Note: the PDK is modified. The flow below ran on IHP SG13G2 with a modified .lib file, in which the cells' delays, pin capacitances and power were randomly rescaled. The results are therefore not those of the original IHP SG13G2. The other PDK files (.lef, .gds, wire RC) are unchanged.

==> src/rtl/fifo_width_conv_if.sv <==
// Bus bundle for fifo_width_conv: wide write side, narrow read side, status flags and counts.
interface fifo_width_conv_if #(
  parameter int WR_WIDTH = 8,
  parameter int RATIO    = 4,
  parameter int DEPTH    = 16
);
  localparam int RD_WIDTH = WR_WIDTH / RATIO;
  localparam int WCW      = $clog2(DEPTH) + 1;
  localparam int RCW      = $clog2(DEPTH * RATIO) + 1;

  logic                wr_en;
  logic [WR_WIDTH-1:0] wr_data;
  logic                full;
  logic                almost_full;
  logic                overflow;
  logic                rd_en;
  logic [RD_WIDTH-1:0] rd_data;
  logic                empty;
  logic                almost_empty;
  logic                underflow;
  logic [WCW-1:0]      wr_count;
  logic [RCW-1:0]      rd_count;

  modport master (
    output wr_en, wr_data, rd_en,
    input  full, almost_full, overflow, rd_data, empty, almost_empty,
           underflow, wr_count, rd_count
  );

  modport slave (
    input  wr_en, wr_data, rd_en,
    output full, almost_full, overflow, rd_data, empty, almost_empty,
           underflow, wr_count, rd_count
  );
endinterface

==> src/rtl/fifo_width_conv.sv <==
// Single-clock FIFO taking WR_WIDTH-bit words and returning WR_WIDTH/RATIO-bit slices, MSB slice first.
module fifo_width_conv #(
  parameter int WR_WIDTH = 8,
  parameter int RATIO    = 4,
  parameter int DEPTH    = 16,
  parameter int AF_TH    = DEPTH - 2,
  parameter int AE_TH    = 2
) (
  input logic              sys_clk,
  input logic              sys_rst_n,
  fifo_width_conv_if.slave bus
);
  localparam int RD_WIDTH = WR_WIDTH / RATIO;
  localparam int AW       = $clog2(DEPTH);
  localparam int SW       = (RATIO > 1) ? $clog2(RATIO) : 1;
  localparam int RSH      = $clog2(RATIO);
  localparam int WCW      = AW + 1;
  localparam int RCW      = $clog2(DEPTH * RATIO) + 1;

  logic [WR_WIDTH-1:0] r_mem [DEPTH];
  logic [AW-1:0]       r_wp;
  logic [AW-1:0]       r_rp;
  logic [SW-1:0]       r_slice;
  logic [WCW-1:0]      r_wr_count;
  logic [RD_WIDTH-1:0] r_rd_data;
  logic                r_overflow;
  logic                r_underflow;

  logic                w_full;
  logic                w_empty;
  logic                w_wr_acc;
  logic                w_rd_acc;
  logic                w_last;
  logic [RCW-1:0]      w_rd_count;
  logic [WR_WIDTH-1:0] w_word;
  logic [RD_WIDTH-1:0] w_slice_data;

  assign w_rd_count = (RCW'(r_wr_count) << RSH) - RCW'(r_slice);
  assign w_full     = (r_wr_count == WCW'(DEPTH));
  assign w_empty    = (w_rd_count == '0);
  assign w_wr_acc   = bus.wr_en && !w_full;
  assign w_rd_acc   = bus.rd_en && !w_empty;
  // With RATIO == 1 the index is pinned at 0, so every read frees a word.
  assign w_last     = (r_slice == SW'(RATIO - 1));
  assign w_word     = r_mem[r_rp];

  always_comb begin
    w_slice_data = '0;
    for (int unsigned i = 0; i < RATIO; i++) begin
      if (r_slice == SW'(i)) begin
        w_slice_data = w_word[WR_WIDTH-1-i*RD_WIDTH -: RD_WIDTH];
      end
    end
  end

  always_ff @(posedge sys_clk) begin
    if (sys_rst_n && w_wr_acc) begin
      r_mem[r_wp] <= bus.wr_data;
    end
  end

  always_ff @(posedge sys_clk) begin
    if (!sys_rst_n) begin
      r_wp        <= '0;
      r_rp        <= '0;
      r_slice     <= '0;
      r_wr_count  <= '0;
      r_rd_data   <= '0;
      r_overflow  <= 1'b0;
      r_underflow <= 1'b0;
    end else begin
      r_overflow  <= bus.wr_en && w_full;
      r_underflow <= bus.rd_en && w_empty;
      if (w_wr_acc) begin
        r_wp <= r_wp + AW'(1);
      end
      if (w_rd_acc) begin
        r_rd_data <= w_slice_data;
        if (w_last) begin
          r_slice <= '0;
          r_rp    <= r_rp + AW'(1);
        end else begin
          r_slice <= r_slice + SW'(1);
        end
      end
      if (w_wr_acc && !(w_rd_acc && w_last)) begin
        r_wr_count <= r_wr_count + WCW'(1);
      end else if (!w_wr_acc && w_rd_acc && w_last) begin
        r_wr_count <= r_wr_count - WCW'(1);
      end
    end
  end

  assign bus.full         = w_full;
  assign bus.almost_full  = (r_wr_count >= WCW'(AF_TH));
  assign bus.overflow     = r_overflow;
  assign bus.rd_data      = r_rd_data;
  assign bus.empty        = w_empty;
  assign bus.almost_empty = (w_rd_count <= RCW'(AE_TH));
  assign bus.underflow    = r_underflow;
  assign bus.wr_count     = r_wr_count;
  assign bus.rd_count     = w_rd_count;
endmodule

==> src/flat_wrapper.sv <==
// flat-port wrapper written by rule: the top's interface ports become plain ports
module fifo_width_conv_flat 
#(
  parameter int WR_WIDTH = 8,
  parameter int RATIO    = 4,
  parameter int DEPTH    = 16,
  parameter int AF_TH    = DEPTH - 2,
  parameter int AE_TH    = 2
)
  (sys_clk, sys_rst_n, bus_wr_en, bus_wr_data, bus_rd_en, bus_full, bus_almost_full, bus_overflow, bus_rd_data, bus_empty, bus_almost_empty, bus_underflow, bus_wr_count, bus_rd_count);
  fifo_width_conv_if #(.WR_WIDTH(WR_WIDTH), .RATIO(RATIO), .DEPTH(DEPTH)) bus_i ();
  input logic sys_clk;
  input logic sys_rst_n;
  input wire logic [$bits(bus_i.wr_en)-1:0] bus_wr_en;
  input wire logic [$bits(bus_i.wr_data)-1:0] bus_wr_data;
  input wire logic [$bits(bus_i.rd_en)-1:0] bus_rd_en;
  output wire logic [$bits(bus_i.full)-1:0] bus_full;
  output wire logic [$bits(bus_i.almost_full)-1:0] bus_almost_full;
  output wire logic [$bits(bus_i.overflow)-1:0] bus_overflow;
  output wire logic [$bits(bus_i.rd_data)-1:0] bus_rd_data;
  output wire logic [$bits(bus_i.empty)-1:0] bus_empty;
  output wire logic [$bits(bus_i.almost_empty)-1:0] bus_almost_empty;
  output wire logic [$bits(bus_i.underflow)-1:0] bus_underflow;
  output wire logic [$bits(bus_i.wr_count)-1:0] bus_wr_count;
  output wire logic [$bits(bus_i.rd_count)-1:0] bus_rd_count;
  assign bus_i.wr_en = bus_wr_en;
  assign bus_i.wr_data = bus_wr_data;
  assign bus_i.rd_en = bus_rd_en;
  assign bus_full = bus_i.full;
  assign bus_almost_full = bus_i.almost_full;
  assign bus_overflow = bus_i.overflow;
  assign bus_rd_data = bus_i.rd_data;
  assign bus_empty = bus_i.empty;
  assign bus_almost_empty = bus_i.almost_empty;
  assign bus_underflow = bus_i.underflow;
  assign bus_wr_count = bus_i.wr_count;
  assign bus_rd_count = bus_i.rd_count;
  fifo_width_conv #(.WR_WIDTH(WR_WIDTH), .RATIO(RATIO), .DEPTH(DEPTH), .AF_TH(AF_TH), .AE_TH(AE_TH)) u_core (.sys_clk(sys_clk), .sys_rst_n(sys_rst_n), .bus(bus_i));
endmodule
==> config.mk <==
export PLATFORM = ihp-sg13g2
export DESIGN_NAME = fifo_width_conv_flat
export DESIGN_NICKNAME = d
export VERILOG_FILES = /design/src/rtl/fifo_width_conv_if.sv /design/src/rtl/fifo_width_conv.sv /design/src/flat_wrapper.sv
export SDC_FILE = /design/constraint.sdc
export NUM_CORES = 1
export LEC_CHECK = 0
export BUFFER_PORTS_ARGS = -buffer_cell sg13g2_buf_2
export CAP_MARGIN = 15
export CORE_AREA = 18 18 204 207
export DETAILED_ROUTE_END_ITERATION = 10
export DIE_AREA = 0 0 222 225
export LIB_FILES = /design/modified/sg13g2_stdcell_typ_1p20V_25C.lib
export SYNTH_ARGS = -nofsm -noshare
export SYNTH_HDL_FRONTEND = slang
export SYNTH_SLANG_ARGS = --single-unit
==> constraint.sdc <==
create_clock -name sys_clk -period 1.8 [get_ports sys_clk]
set_input_delay 0.36 -clock sys_clk [delete_from_list [all_inputs] [get_ports sys_clk]]
set_output_delay 0.36 -clock sys_clk [all_outputs]
set_load 0.02 [all_outputs]
==> ihp-sg13g2_excerpts/config.mk <==
# Some lines of ihp-sg13g2/config.mk
# The design's config.mk overrides what is set with ?=.
export DONT_USE_CELLS += \
sg13g2_lgcp_1 \
sg13g2_sighold \
sg13g2_slgcp_1 \
sg13g2_dfrbp_2
export MIN_ROUTING_LAYER    ?= Metal2
export MAX_ROUTING_LAYER    ?= Metal5
==> ihp-sg13g2_excerpts/tech.lef <==
# Some lines of ihp-sg13g2/lef/sg13g2_tech.lef
LAYER Metal2
  TYPE ROUTING ;
  DIRECTION VERTICAL ;
  PITCH 0.48 ;
  WIDTH 0.20 ;
END Metal2
LAYER Metal3
  TYPE ROUTING ;
  DIRECTION HORIZONTAL ;
  PITCH 0.42 ;
  WIDTH 0.20 ;
END Metal3
LAYER Metal4
  TYPE ROUTING ;
  DIRECTION VERTICAL ;
  PITCH 0.48 ;
  WIDTH 0.20 ;
END Metal4
LAYER Metal5
  TYPE ROUTING ;
  DIRECTION HORIZONTAL ;
  PITCH 0.42 ;
  WIDTH 0.20 ;
END Metal5
# Some lines of ihp-sg13g2/lef/sg13g2_stdcell.lef
SITE CoreSite
  CLASS CORE ;
  SIZE 0.48 BY 3.78 ;
END CoreSite
==> ihp-sg13g2_excerpts/setRC.tcl <==
# Some lines of ihp-sg13g2/setRC.tcl
# kohm/um and pF/um, for estimates until the routed wires are extracted.
set_layer_rc -layer Metal2 -resistance 2.53519E-03 -capacitance 1.69121E-04
set_layer_rc -layer Metal3 -resistance 1.54329E-03 -capacitance 1.82832E-04
set_layer_rc -layer Metal4 -resistance 6.31424E-04 -capacitance 1.66454E-04
set_layer_rc -layer Metal5 -resistance 6.84051E-04 -capacitance 8.57431E-05
set_wire_rc -signal -resistance 2.07259E-03 -capacitance 1.73072E-04
set_wire_rc -clock -resistance 2.48603E-03 -capacitance 1.44812E-04
==> ihp-sg13g2_excerpts/modified/cells.lib <==
/* Modified .lib (not the original IHP SG13G2 values) */
/* An excerpt, not the whole library; the values are the modified ones that the flow read. Cells:
   for some kinds of gate, the type with the most total area after synthesis. Some cells of the
   worst setup path after layout are included. Delay tables are given for some arcs of that path,
   cut to the rows and columns near its slews and loads. Where several tables fit an arc's edges,
   the slowest sets its delay; tables that set no delay on this path are left out. The other tables
   are samples, cut to their first index points. Other cells, attributes and tables are omitted. */
/* /design/modified/sg13g2_stdcell_typ_1p20V_25C.lib (modified) */
library (sg13g2_stdcell_typ_1p20V_25C) {
  delay_model : table_lookup;
  capacitive_load_unit (1,pf);
  leakage_power_unit : "1pW";
  time_unit : "1ns";
  voltage_unit : "1V";
  nom_voltage : 1.2;
  power_lut_template (POWER_7x7ds1) {
    variable_1 : input_transition_time;
    variable_2 : total_output_net_capacitance;
  }
  lu_table_template (TIMING_DELAY_7x7ds1) {
    variable_1 : input_net_transition;
    variable_2 : total_output_net_capacitance;
  }
  power_lut_template (passive_POWER_7x1ds1) {
    variable_1 : input_transition_time;
  }
  cell (sg13g2_a221oi_1) {
    area : 14.5152;
    cell_leakage_power : 91.5565;
    pin (Y) {
      direction : "output";
      function : "!((A1*A2)+(B1*B2)+C1)";
      max_capacitance : 0.3;
    }
    pin (A1) {
      direction : "input";
      capacitance : 0.00293688;
    }
    pin (A2) {
      direction : "input";
      capacitance : 0.00297245;
    }
    pin (B1) {
      direction : "input";
      capacitance : 0.00289528;
    }
    pin (B2) {
      direction : "input";
      capacitance : 0.00299038;
    }
    pin (C1) {
      direction : "input";
      capacitance : 0.00282734;
    }
  }
  cell (sg13g2_a22oi_1) {
    area : 10.8486;
    pin (Y) {
      direction : "output";
      function : "!((A1*A2)+(B1*B2))";
      max_capacitance : 0.3;
      timing () {
        related_pin : "B2";
        timing_sense : negative_unate;
        timing_type : combinational;
        when : "(A1 * !A2)";
        cell_fall (TIMING_DELAY_7x7ds1) {
          index_1 ("0.0186, 0.0966");
          index_2 ("0.001, 0.0234, 0.039");
          values ( \
            "0.0525961, 0.195332, 0.292656", \
            "0.0909725, 0.259037, 0.357413" \
          );
        }
      }
    }
    pin (A1) {
      direction : "input";
      capacitance : 0.00307257;
    }
    pin (A2) {
      direction : "input";
      capacitance : 0.00306473;
    }
    pin (B1) {
      direction : "input";
      capacitance : 0.00300749;
    }
    pin (B2) {
      direction : "input";
      capacitance : 0.00298524;
    }
  }
  cell (sg13g2_and4_1) {
    area : 14.5152;
    cell_leakage_power : 135.199;
    pin (X) {
      direction : "output";
      function : "(A*B*C*D)";
      max_capacitance : 0.3;
      timing () {
        related_pin : "A";
        timing_sense : positive_unate;
        timing_type : combinational;
        cell_rise (TIMING_DELAY_7x7ds1) {
          index_1 ("0.0186, 0.0966");
          index_2 ("0.001, 0.0234, 0.039");
          values ( \
            "0.108094, 0.186817, 0.230107", \
            "0.136667, 0.216042, 0.259255" \
          );
        }
      }
    }
    pin (A) {
      direction : "input";
      capacitance : 0.002038;
    }
    pin (B) {
      direction : "input";
      capacitance : 0.00214638;
    }
    pin (C) {
      direction : "input";
      capacitance : 0.00214242;
    }
    pin (D) {
      direction : "input";
      capacitance : 0.00214927;
    }
  }
  cell (sg13g2_buf_8) {
    area : 23.5872;
    cell_leakage_power : 630.348;
    pin (X) {
      direction : "output";
      function : "A";
      max_capacitance : 2.4;
      timing () {
        related_pin : "A";
        timing_sense : positive_unate;
        timing_type : combinational;
        cell_fall (TIMING_DELAY_7x7ds1) {
          index_1 ("0.0186, 0.0966");
          index_2 ("0.001, 0.1872");
          values ( \
            "0.0731273, 0.149157", \
            "0.11623, 0.193663" \
          );
        }
      }
      internal_power () {
        related_pin : "A";
        rise_power (POWER_7x7ds1) {
          index_1 ("0.0186, 0.0966, 0.174");
          index_2 ("0.001, 0.1872, 0.312");
          values ( \
            "0.0383822, 0.042772, 0.042994", \
            "0.0376262, 0.0406637, 0.041714", \
            "0.0380986, 0.0400279, 0.0402678" \
          );
        }
      }
    }
    pin (A) {
      direction : "input";
      capacitance : 0.00728091;
    }
  }
  cell (sg13g2_dfrbpq_1) {
    area : 48.9888;
    cell_leakage_power : 296.099;
    pin (Q) {
      direction : "output";
      function : "IQ";
      max_capacitance : 0.3;
    }
    pin (CLK) {
      direction : "input";
      capacitance : 0.00216035;
      internal_power () {
        rise_power (passive_POWER_7x1ds1) {
          index_1 ("0.0186, 0.0966, 0.174");
          values ( \
            "0.00773276, 0.00746235, 0.00748083" \
          );
        }
      }
    }
    pin (D) {
      direction : "input";
      capacitance : 0.0011073;
    }
    pin (RESET_B) {
      direction : "input";
      capacitance : 0.00396759;
    }
    ff (IQ,IQN) {
      clear : "RESET_B'";
      clocked_on : "CLK";
      next_state : "D";
    }
  }
  cell (sg13g2_dfrbpq_2) {
    area : 50.8032;
    pin (Q) {
      direction : "output";
      function : "IQ";
      max_capacitance : 0.6;
      timing () {
        related_pin : "CLK";
        timing_sense : non_unate;
        timing_type : rising_edge;
        cell_fall (TIMING_DELAY_7x7ds1) {
          index_1 ("0.0186, 0.0966");
          index_2 ("0.001, 0.0468");
          values ( \
            "0.266874, 0.36667", \
            "0.326997, 0.426678" \
          );
        }
      }
    }
    pin (CLK) {
      direction : "input";
      capacitance : 0.00216767;
    }
    pin (D) {
      direction : "input";
      capacitance : 0.00111016;
    }
    pin (RESET_B) {
      direction : "input";
      capacitance : 0.00400196;
    }
    ff (IQ,IQN) {
      clear : "RESET_B'";
      clocked_on : "CLK";
      next_state : "D";
    }
  }
  cell (sg13g2_inv_1) {
    area : 5.4432;
    cell_leakage_power : 35.9118;
    pin (Y) {
      direction : "output";
      function : "!(A)";
      max_capacitance : 0.3;
      timing () {
        related_pin : "A";
        timing_sense : negative_unate;
        timing_type : combinational;
        cell_rise (TIMING_DELAY_7x7ds1) {
          index_1 ("0.0186, 0.0966");
          index_2 ("0.001, 0.0234, 0.039");
          values ( \
            "0.0236494, 0.0976314, 0.147358", \
            "0.0458084, 0.146486, 0.198193" \
          );
        }
      }
    }
    pin (A) {
      direction : "input";
      capacitance : 0.0025807;
    }
  }
  cell (sg13g2_mux2_1) {
    area : 18.144;
    cell_leakage_power : 120.706;
    pin (X) {
      direction : "output";
      function : "(!S*A0)+(S*A1)";
      max_capacitance : 0.3;
      timing () {
        related_pin : "A1";
        timing_sense : positive_unate;
        timing_type : combinational;
        cell_rise (TIMING_DELAY_7x7ds1) {
          index_1 ("0.0966, 0.174");
          index_2 ("0.001, 0.0234");
          values ( \
            "0.10688, 0.181721", \
            "0.128941, 0.206308" \
          );
        }
      }
      internal_power () {
        related_pin : "S";
        rise_power (POWER_7x7ds1) {
          index_1 ("0.0186, 0.0966, 0.174");
          index_2 ("0.001, 0.0234, 0.039");
          values ( \
            "0.00753372, 0.00784962, 0.00787244", \
            "0.00745791, 0.00775779, 0.00780626", \
            "0.00743201, 0.00767313, 0.00772425" \
          );
        }
      }
    }
    pin (A0) {
      direction : "input";
      capacitance : 0.00194638;
    }
    pin (A1) {
      direction : "input";
      capacitance : 0.00201923;
    }
    pin (S) {
      direction : "input";
      capacitance : 0.00353522;
    }
  }
  cell (sg13g2_nand2b_1) {
    area : 9.072;
    cell_leakage_power : 82.3155;
    pin (Y) {
      direction : "output";
      function : "!(!A_N*B)";
      max_capacitance : 0.3;
      timing () {
        related_pin : "A_N";
        timing_sense : positive_unate;
        timing_type : combinational;
        cell_fall (TIMING_DELAY_7x7ds1) {
          index_1 ("0.0186, 0.0966, 0.174");
          index_2 ("0.001, 0.0234");
          values ( \
            "0.0877104, 0.22216", \
            "0.132801, 0.268082", \
            "0.160776, 0.296472" \
          );
        }
      }
    }
    pin (A_N) {
      direction : "input";
      capacitance : 0.0017489;
    }
    pin (B) {
      direction : "input";
      capacitance : 0.00235979;
    }
  }
  cell (sg13g2_nor2_1) {
    area : 7.2576;
    cell_leakage_power : 47.2664;
    pin (Y) {
      direction : "output";
      function : "!(A+B)";
      max_capacitance : 0.3;
    }
    pin (A) {
      direction : "input";
      capacitance : 0.00228051;
    }
    pin (B) {
      direction : "input";
      capacitance : 0.00218929;
    }
  }
  cell (sg13g2_nor4_1) {
    area : 10.8864;
    pin (Y) {
      direction : "output";
      function : "!(A+B+C+D)";
      max_capacitance : 0.3;
      timing () {
        related_pin : "C";
        timing_sense : negative_unate;
        timing_type : combinational;
        cell_rise (TIMING_DELAY_7x7ds1) {
          index_1 ("0.0186, 0.0966");
          index_2 ("0.001, 0.0234");
          values ( \
            "0.101537, 0.37913", \
            "0.126429, 0.406002" \
          );
        }
      }
    }
    pin (A) {
      direction : "input";
      capacitance : 0.00224006;
    }
    pin (B) {
      direction : "input";
      capacitance : 0.00225225;
    }
    pin (C) {
      direction : "input";
      capacitance : 0.00222925;
    }
    pin (D) {
      direction : "input";
      capacitance : 0.00212444;
    }
  }
  cell (sg13g2_o21ai_1) {
    area : 9.072;
    cell_leakage_power : 102.578;
    pin (Y) {
      direction : "output";
      function : "!((A1+A2)*B1)";
      max_capacitance : 0.3;
      timing () {
        related_pin : "A2";
        timing_sense : negative_unate;
        timing_type : combinational;
        cell_rise (TIMING_DELAY_7x7ds1) {
          index_1 ("0.0186, 0.0966");
          index_2 ("0.001, 0.0234, 0.039");
          values ( \
            "0.064917, 0.240164, 0.359347", \
            "0.0975661, 0.279711, 0.399285" \
          );
        }
      }
    }
    pin (A1) {
      direction : "input";
      capacitance : 0.0032704;
    }
    pin (A2) {
      direction : "input";
      capacitance : 0.00324038;
    }
    pin (B1) {
      direction : "input";
      capacitance : 0.00311334;
    }
  }
  cell (sg13g2_or4_1) {
    area : 14.5152;
    cell_leakage_power : 70.7421;
    pin (X) {
      direction : "output";
      function : "(A+B+C+D)";
      max_capacitance : 0.3;
      timing () {
        related_pin : "A";
        timing_sense : positive_unate;
        timing_type : combinational;
        cell_rise (TIMING_DELAY_7x7ds1) {
          index_1 ("0.0186, 0.0966");
          index_2 ("0.001, 0.0234, 0.039");
          values ( \
            "0.0992985, 0.201671, 0.266623", \
            "0.162626, 0.264773, 0.329747" \
          );
        }
      }
    }
    pin (A) {
      direction : "input";
      capacitance : 0.00251021;
    }
    pin (B) {
      direction : "input";
      capacitance : 0.00242224;
    }
    pin (C) {
      direction : "input";
      capacitance : 0.00239046;
    }
    pin (D) {
      direction : "input";
      capacitance : 0.00231082;
    }
  }
  cell (sg13g2_tiehi) {
    area : 7.2576;
    cell_leakage_power : 35.4203;
    pin (L_HI) {
      direction : "output";
      function : "1";
    }
  }
  cell (sg13g2_xnor2_1) {
    area : 14.5152;
    cell_leakage_power : 151.918;
    pin (Y) {
      direction : "output";
      function : "!(A^B)";
      max_capacitance : 0.3;
      timing () {
        related_pin : "A";
        timing_sense : non_unate;
        timing_type : combinational;
        cell_rise (TIMING_DELAY_7x7ds1) {
          index_1 ("0.0186, 0.0966");
          index_2 ("0.001, 0.0234");
          values ( \
            "0.0516763, 0.177094", \
            "0.0778409, 0.207654" \
          );
        }
      }
    }
    pin (A) {
      direction : "input";
      capacitance : 0.00500339;
    }
    pin (B) {
      direction : "input";
      capacitance : 0.0045286;
    }
  }
}
# results with the modified .lib
### Word-level counts from Yosys, hierarchy flattened

Memory sizes are Yosys's and may differ from the RTL's. A register that Yosys moved wholly into a read port is not among the register bits.
Index checks and enable logic that the tools add are counted.

| word-level totals | value |
|---|---|
| register bits after elaboration | 19 |
| bits in writable memories | 128 |
| output and inout port bits | 20 |
| logic and storage cells | 48 |
| memories | 1 |

Memories:

| name | words | bits a word | read ports | clocked after memory_dff | write ports | line | RTL |
|---|---|---|---|---|---|---|---|
| u_core.r_mem | 16 | 8 | 1 | 1 | 1 | fifo_width_conv.sv:20 | `logic [WR_WIDTH-1:0] r_mem [DEPTH];` |

| cells by class | value |
|---|---|
| add/sub/neg operators | 6 |
| order comparisons | 2 |
| equality and inequality tests | 4 |
| multiplexer cells | 11 |
| reductions and logical operators | 17 |

Operators with widths:

| operator | number |
|---|---|
| 2-to-1 mux 2 bit | 5 |
| 2-to-1 mux 5 bit | 2 |
| logical AND 1 bit | 9 |
| adder 4 x 1 -> 4 bit (second input constant) | 2 |
| 2-to-1 mux 4 bit | 2 |
| <= comparator 7 x 2 -> 1 bit (second input constant) | 1 |
| logical NOT 7 bit | 1 |
| subtractor 7 x 2 -> 7 bit | 1 |
| adder 5 x 1 -> 5 bit (second input constant) | 1 |
| == test 5 bit (second input constant) | 1 |
| >= comparator 5 x 4 -> 1 bit (second input constant) | 1 |
| subtractor 5 x 1 -> 5 bit (second input constant) | 1 |
| == test 2 bit (second input constant) | 2 |
| logical NOT 1 bit | 4 |
| adder 2 x 1 -> 2 bit (second input constant) | 1 |
| == test 2 x 1 -> 1 bit (second input constant) | 1 |
| logical NOT 2 bit | 1 |
| 2-to-1 mux 1 bit | 2 |
| AND reduction 2 bit | 1 |
| nonzero test 2 bit | 1 |

### Logic depth before layout (Yosys ltp)

| logic depth | value |
|---|---|
| depth in word-level cells | 8 |
| depth in mapped cells | 10 |

### Worst setup path after synthesis

No wires, ideal clock.

| timing | value |
|---|---|
| path type | register to register |
| start | register u_core.r_wr_count[0], in the netlist u_core.bus.wr_count[0] |
| end | register u_core.r_rd_data[0], in the netlist u_core.bus.rd_data[0] |
| setup time | 210 ps |
| arrival | 1,654 ps |
| required time | 1,590 ps |
| slack | -64 ps |
| stages on the path, launching flop included | 9 |
| buffers on the path | 2 |
| path through | dfrbpq_1 buf_16 or4_1 buf_4 nor4_1 nor2b_2 nand3_1 nor4_1 a21oi_1 |

| between the ends | value |
|---|---|
| cells in the longest elaborated chain, start to end | 4 |

RTL lines:

| item | line | RTL |
|---|---|---|
| from (decl) | fifo_width_conv.sv:24 | `logic [WCW-1:0] r_wr_count;` |
| from (signal assigned) | fifo_width_conv.sv:87 | `r_wr_count <= r_wr_count + WCW'(1);` |
| from (signal assigned) | fifo_width_conv.sv:89 | `r_wr_count <= r_wr_count - WCW'(1);` |
| subtractor 7 x 2 -> 7 bit | fifo_width_conv.sv:38 | `assign w_rd_count = (RCW'(r_wr_count) << RSH) - RCW'(r_slice);` |
| logical NOT 7 bit | fifo_width_conv.sv:40 | `assign w_empty = (w_rd_count == '0);` |
| named net bus_empty | flat_wrapper.sv:21 | `output wire logic [$bits(bus_i.empty)-1:0] bus_empty;` |
| logical NOT 1 bit | fifo_width_conv.sv:42 | `assign w_rd_acc = bus.rd_en && !w_empty;` |
| logical AND 1 bit | fifo_width_conv.sv:42 |  |
| to (signal assigned) | fifo_width_conv.sv:78 | `r_rd_data <= w_slice_data;` |
| to (decl) | fifo_width_conv.sv:25 | `logic [RD_WIDTH-1:0] r_rd_data;` |

The timed path passes the listed nets, and every way through them passes these cells.
A chain may end at the register's enable or synchronous reset.

### Worst setup path in the final report

| timing | value |
|---|---|
| start | register u_core.r_wr_count[3], in the netlist u_core.bus.wr_count[3] |
| end | output bus_almost_empty |

| between the ends | value |
|---|---|
| cells in the longest elaborated chain, start to end | 2 |

RTL lines:

| item | line | RTL |
|---|---|---|
| subtractor 7 x 2 -> 7 bit | fifo_width_conv.sv:38 |  |
| <= comparator 7 x 2 -> 1 bit | fifo_width_conv.sv:99 | `assign bus.almost_empty = (w_rd_count <= RCW'(AE_TH));` |
| to (decl) | flat_wrapper.sv:22 | `output wire logic [$bits(bus_i.almost_empty)-1:0] bus_almost_empty;` |

No other way between the ends.

### Use of the excerpt's cells after synthesis

Instances and area:

| cell type | number | area of all instances (µm²) |
|---|---|---|
| dfrbpq_1 | 151 | 7,397.3 |
| mux2_1 | 141 | 2,558.3 |
| buf_8 | 15 | 353.8 |
| nor2_1 | 32 | 232.2 |
| nand2b_1 | 22 | 199.6 |
| o21ai_1 | 22 | 199.6 |
| xnor2_1 | 10 | 145.2 |
| a221oi_1 | 4 | 58.1 |
| and4_1 | 4 | 58.1 |
| a22oi_1 | 5 | 54.2 |
| nor4_1 | 4 | 43.5 |
| inv_1 | 5 | 27.2 |
| or4_1 | 1 | 14.5 |
| tiehi | 1 | 7.3 |
| types not in the excerpt (23) | 166 | 2,248.0 |
| all cells | 583 | 13,596.9 |

### Cell delays on the worst setup path of the routed design

Extracted parasitics: loads include the wires, and delays are computed at the effective capacitance, not at the whole load.

| start of the path | value |
|---|---|
| path type | register to output |
| clock arrival at the launching flip-flop | 0.4138 ns |

Arcs:

| cell type | pins | edges | wire delay to the input (ns) | input transition (ns) | fanout | load (pF) | arc delay (ns) |
|---|---|---|---|---|---|---|---|
| dfrbpq_2 | CLK to Q | rise to fall | 0.0000 | 0.0285 | 2 | 0.0106 | 0.2953 |
| buf_8 | A to X | fall to fall | 0.0000 | 0.0477 | 4 | 0.0125 | 0.0939 |
| nand2b_1 | A_N to Y | fall to fall | 0.0001 | 0.0247 | 1 | 0.0034 | 0.1058 |
| o21ai_1 | A2 to Y | fall to rise | 0.0000 | 0.0506 | 1 | 0.0053 | 0.1124 |
| mux2_1 | A1 to X | rise to rise | 0.0000 | 0.0998 | 1 | 0.0039 | 0.1175 |
| a22oi_1 | B2 to Y | rise to fall | 0.0000 | 0.0376 | 1 | 0.0035 | 0.0784 |
| nor4_1 | C to Y | fall to rise | 0.0000 | 0.0831 | 1 | 0.0029 | 0.1460 |
| buf_2 | A to X | rise to rise | 0.0000 | 0.1211 | 1 | 0.0226 | 0.1564 |

| at the end point | value |
|---|---|
| arrival | 1.5203 ns |
| required time | 1.4400 ns |
| slack | -0.0803 ns |

# results with the modified .lib
==> results.md <==
- Setup Skew: ~5 ps
- DR WL/cell: 28.8 microns
- CP startpoint kind: flip-flop
- Largest stage delay, worst path: 300 ps
- Cell taking the most area after synthesis: dfrbpq_1
- Initial Utilization: between 30 and 40%
- Boundary pin count: 32
- Ys Warns: 1
- Area delta synth->final: 23.8%
- Non-filler cells, final: between 800 and 900
- Critical path peak fanout: 4
- Clock transition at the registers of the reported paths: roughly 30 ps
- Die ar.: around 0.050 sq mm
- Final Setup Violations: 37
- Register area: about 0.0074 sq mm
- Largest net degree at the start of global routing: 17
- Final HPWL from detailed placement: 17900 microns
- Internal power: between 6000 and 7000 uW
- Initial antenna violation count: 0
- Post-synth cell types: 37
- Synthesized area: roughly 0.014 sq mm
- Sequential share of power: between 40% and 50%
- Post-route worst setup slack: -80.3 ps
- # DRC: 0
- Crit-path cells: buf_8 -> nand2b_1 -> o21ai_1 -> mux2_1 -> a22oi_1 -> nor4_1 -> buf_2
- Slew @ Worst Pin: between 200 and 300 ps
- Psw: 1460 uW
- VDD IR max: slightly above 0.009 V
- Total GRT Usage: under 10%
- Tap cells: 0
- Mean Syn Cell Area: ~23 sq um
- Ant diodes: 0
- Sequential area share after synthesis: between 50% and 60%
- Share of the synthesized area in the top cell type: 54.4%
- Mapped Cells: between 500 and 600
- CTS tree: built
- Status: finished with violations
- DR iter-0 viols: ~250
- Clock Latency Late Sink: approximately 410 ps
- Power Total: around 8100 uW
- Port bufs: 31
- TritonRoute pass-1 iters: 4
- H-tree depth: 5
- WHS: 169 ps
- Share of layout cells above drive strength 1: about a fifth
- Fin crit period: about 1900 ps
- Slowest CP cell: dfrbpq_2
- Num rows: 49
- Fill cells: ~1900
- Synth area leaders: dfrbpq_1 54%, mux2_1 19%, mux4_1 6.4%
- Metal4 WL: around 400 microns
- PD cells: 481 mW/mm^2
- Leakage: 0.754 uW
- Floorplan die height: approximately 230 microns
- Global-route wire length before repair: 37200 microns
- Max-slew violations: 0
- Grt ovf: 0
- Critical path class: reg -> out
- Vias/cell: about 5.6
- CTS Hold Bufs: 0
- RSZ-0062 raised after global routing: yes
- CP arrival: roughly 1500 ps
- DP Worst Slack: -281 ps
- Root Driver: buf_8
- DR vias: ~4800
- # placed instances: 762
- TritonCTS Sinks: 151
- Die Wd: 222 microns
- Max-fanout violation count: 1
- Drt total wl: 24700 microns
- Gpl congestion: ~0.45
- CTS buffer count: 49
- Final Cycle Share: 104%
- Hold Path Class: in -> reg
- Max-Cap Viols: 0
- Fin nets: around 860
- Combinational power share: around 9.1%
- Post-detailed-route count of antenna-violating nets: 0
- Endpoint class of the critical path: output pin
- Sw Share: roughly 18%
- Clock Power Share: a little under half
- Multi-input logic area: between 0.005 and 0.006 sq mm
- Peak Freq: around 530 MHz
- Setup TNS: -1150 ps
- DRT Metal2 WL: 13200 microns
- Longest Clk Path Bufs: 3
- Number of global-route vias before repair: slightly above 5000
- Core ar.: ~0.034 sq mm
- Violated checks: fanout limit, setup timing
- Data required, critical path: around 1400 ps
- Synth Register Bits: about 150
- Metal3 WL: about 11000 microns
- Fin. Hold Viols: 0
- Max_slew headroom: about nine tenths
-- synthesized netlist by cell type, drive strengths merged --
cell type,count
a22oi,5
buf,62
nor2b,15
mux2,141
dfrbpq,151
o21ai,22
a21oi,3
and3,4
xnor2,10
tiehi,1
mux4,23
and4,4
nor3,4
nand2,22
xor2,9
and2,4
or2,2
nand4,7
a221oi,4
inv,7
nand2b,23
nor2,39
nand3,14
or4,1
nor4,4
nand3b,2
-- registers in the layout, summed over array words and instances (netlist names), named ones only --
signal	flops
u_core.bus.overflow	1
u_core.bus.rd_data	2
u_core.bus.underflow	1
u_core.bus.wr_count	5
u_core.r_mem	128
u_core.r_rp	4
u_core.r_slice	2
u_core.r_wp	4
-- final cells by class --
type	count	share of cell area, %
flip-flops and latches	151	44.0
clock buffers	59	9.47
repair buffers	129	7.50
tie cells	151	6.51
inverters	7	0.248
multi-input cells	362	32.2
-- power by group through the flow --
stage	clock network [uW]	logic, uW	registers (uW)
after floorplan	0	498	3510
after global placement	0	673	3540
after detailed placement	0	683	3550
after CTS	3880	713	3520
after global routing	4040	811	3540
final	3850	734	3520
-- stage by stage --
step	utilization (%)	cell area [sq um]
2_1_floorplan	-	14700
3_3_place_gp	42.7	14700
3_5_place_dp	42.7	14700
4_1_cts	47.9	16500
5_1_grt	48.9	16800
6_report	48.9	16800
-- worst paths after layout --
path	start	endpoint	slack, ps	cells past startpoint
max reg2reg	u_core.bus.wr_count[3]$_SDFFE_PN0P_	u_core.r_mem[10][4]$_DFFE_PP_	-60	10
max	u_core.bus.wr_count[3]$_SDFFE_PN0P_	bus_almost_empty	-80	7
min reg2reg	u_core.r_mem[5][0]$_DFFE_PP_	u_core.r_mem[5][0]$_DFFE_PP_	440	1
min	bus_rd_en	u_core.bus.underflow$_SDFF_PN0_	170	2
-- layer usage --
metal	share of wire [%]	vias up	track usage (%)
Metal1	-	2587	-
Metal2	53	2203	15.9
Metal3	45	55	11.1
Metal4	1.6	0	0
Metal5	0	-	0
-- cells in the final DEF, fill, tap and decap left out, types with 2 or more instances in the layout --
cell / instances
xnor2_1: 10
nor2_2: 9
nor2_1: 30
a22oi_1: 5
and2_1: 4
nand3b_1: 2
buf_2: 64
nor2b_1: 10
mux4_1: 23
a21oi_1: 3
nand2b_1: 22
buf_1: 55
nor3_1: 2
dfrbpq_1: 143
tiehi: 151
nand4_1: 7
dfrbpq_2: 8
nand3_1: 14
buf_8: 42
inv_1: 5
a221oi_1: 4
xor2_1: 9
buf_4: 11
nand2_2: 4
nor4_1: 3
nor2b_2: 5
and3_1: 4
o21ai_1: 22
and4_1: 4
nor3_2: 2
buf_16: 16
nand2_1: 18
inv_2: 2
mux2_1: 141
-- cells by family (layout without fill, tap and decap cells) --
family          Yosys count  count (layout)  share of synthesized area [%]
simple gates            145             145                           9.82
xor+xnor                 19              19                           2.03
compound gates           34              34                           2.49
flops                   151             151                           54.4
buf+inv                  69             195                           5.94
mux                     164             164                           25.3
other cells               1             151                         0.0534
-- repair_timing --
action | in CTS | in global routing
resized for setup | 19 | 40
pin swaps | 9 | 12
endpoints found under the setup margin | 28 | 138
setup buffers | 16 | 25
-- critical path: cells and delay by family, from the launching register on --
family	cells	cell delay (ps)
simple gates	2	260
mux	1	120
compound gates	2	190
buf+inv	2	250
flops	1	300
No activity file was read; power rests on OpenSTA's default activity.
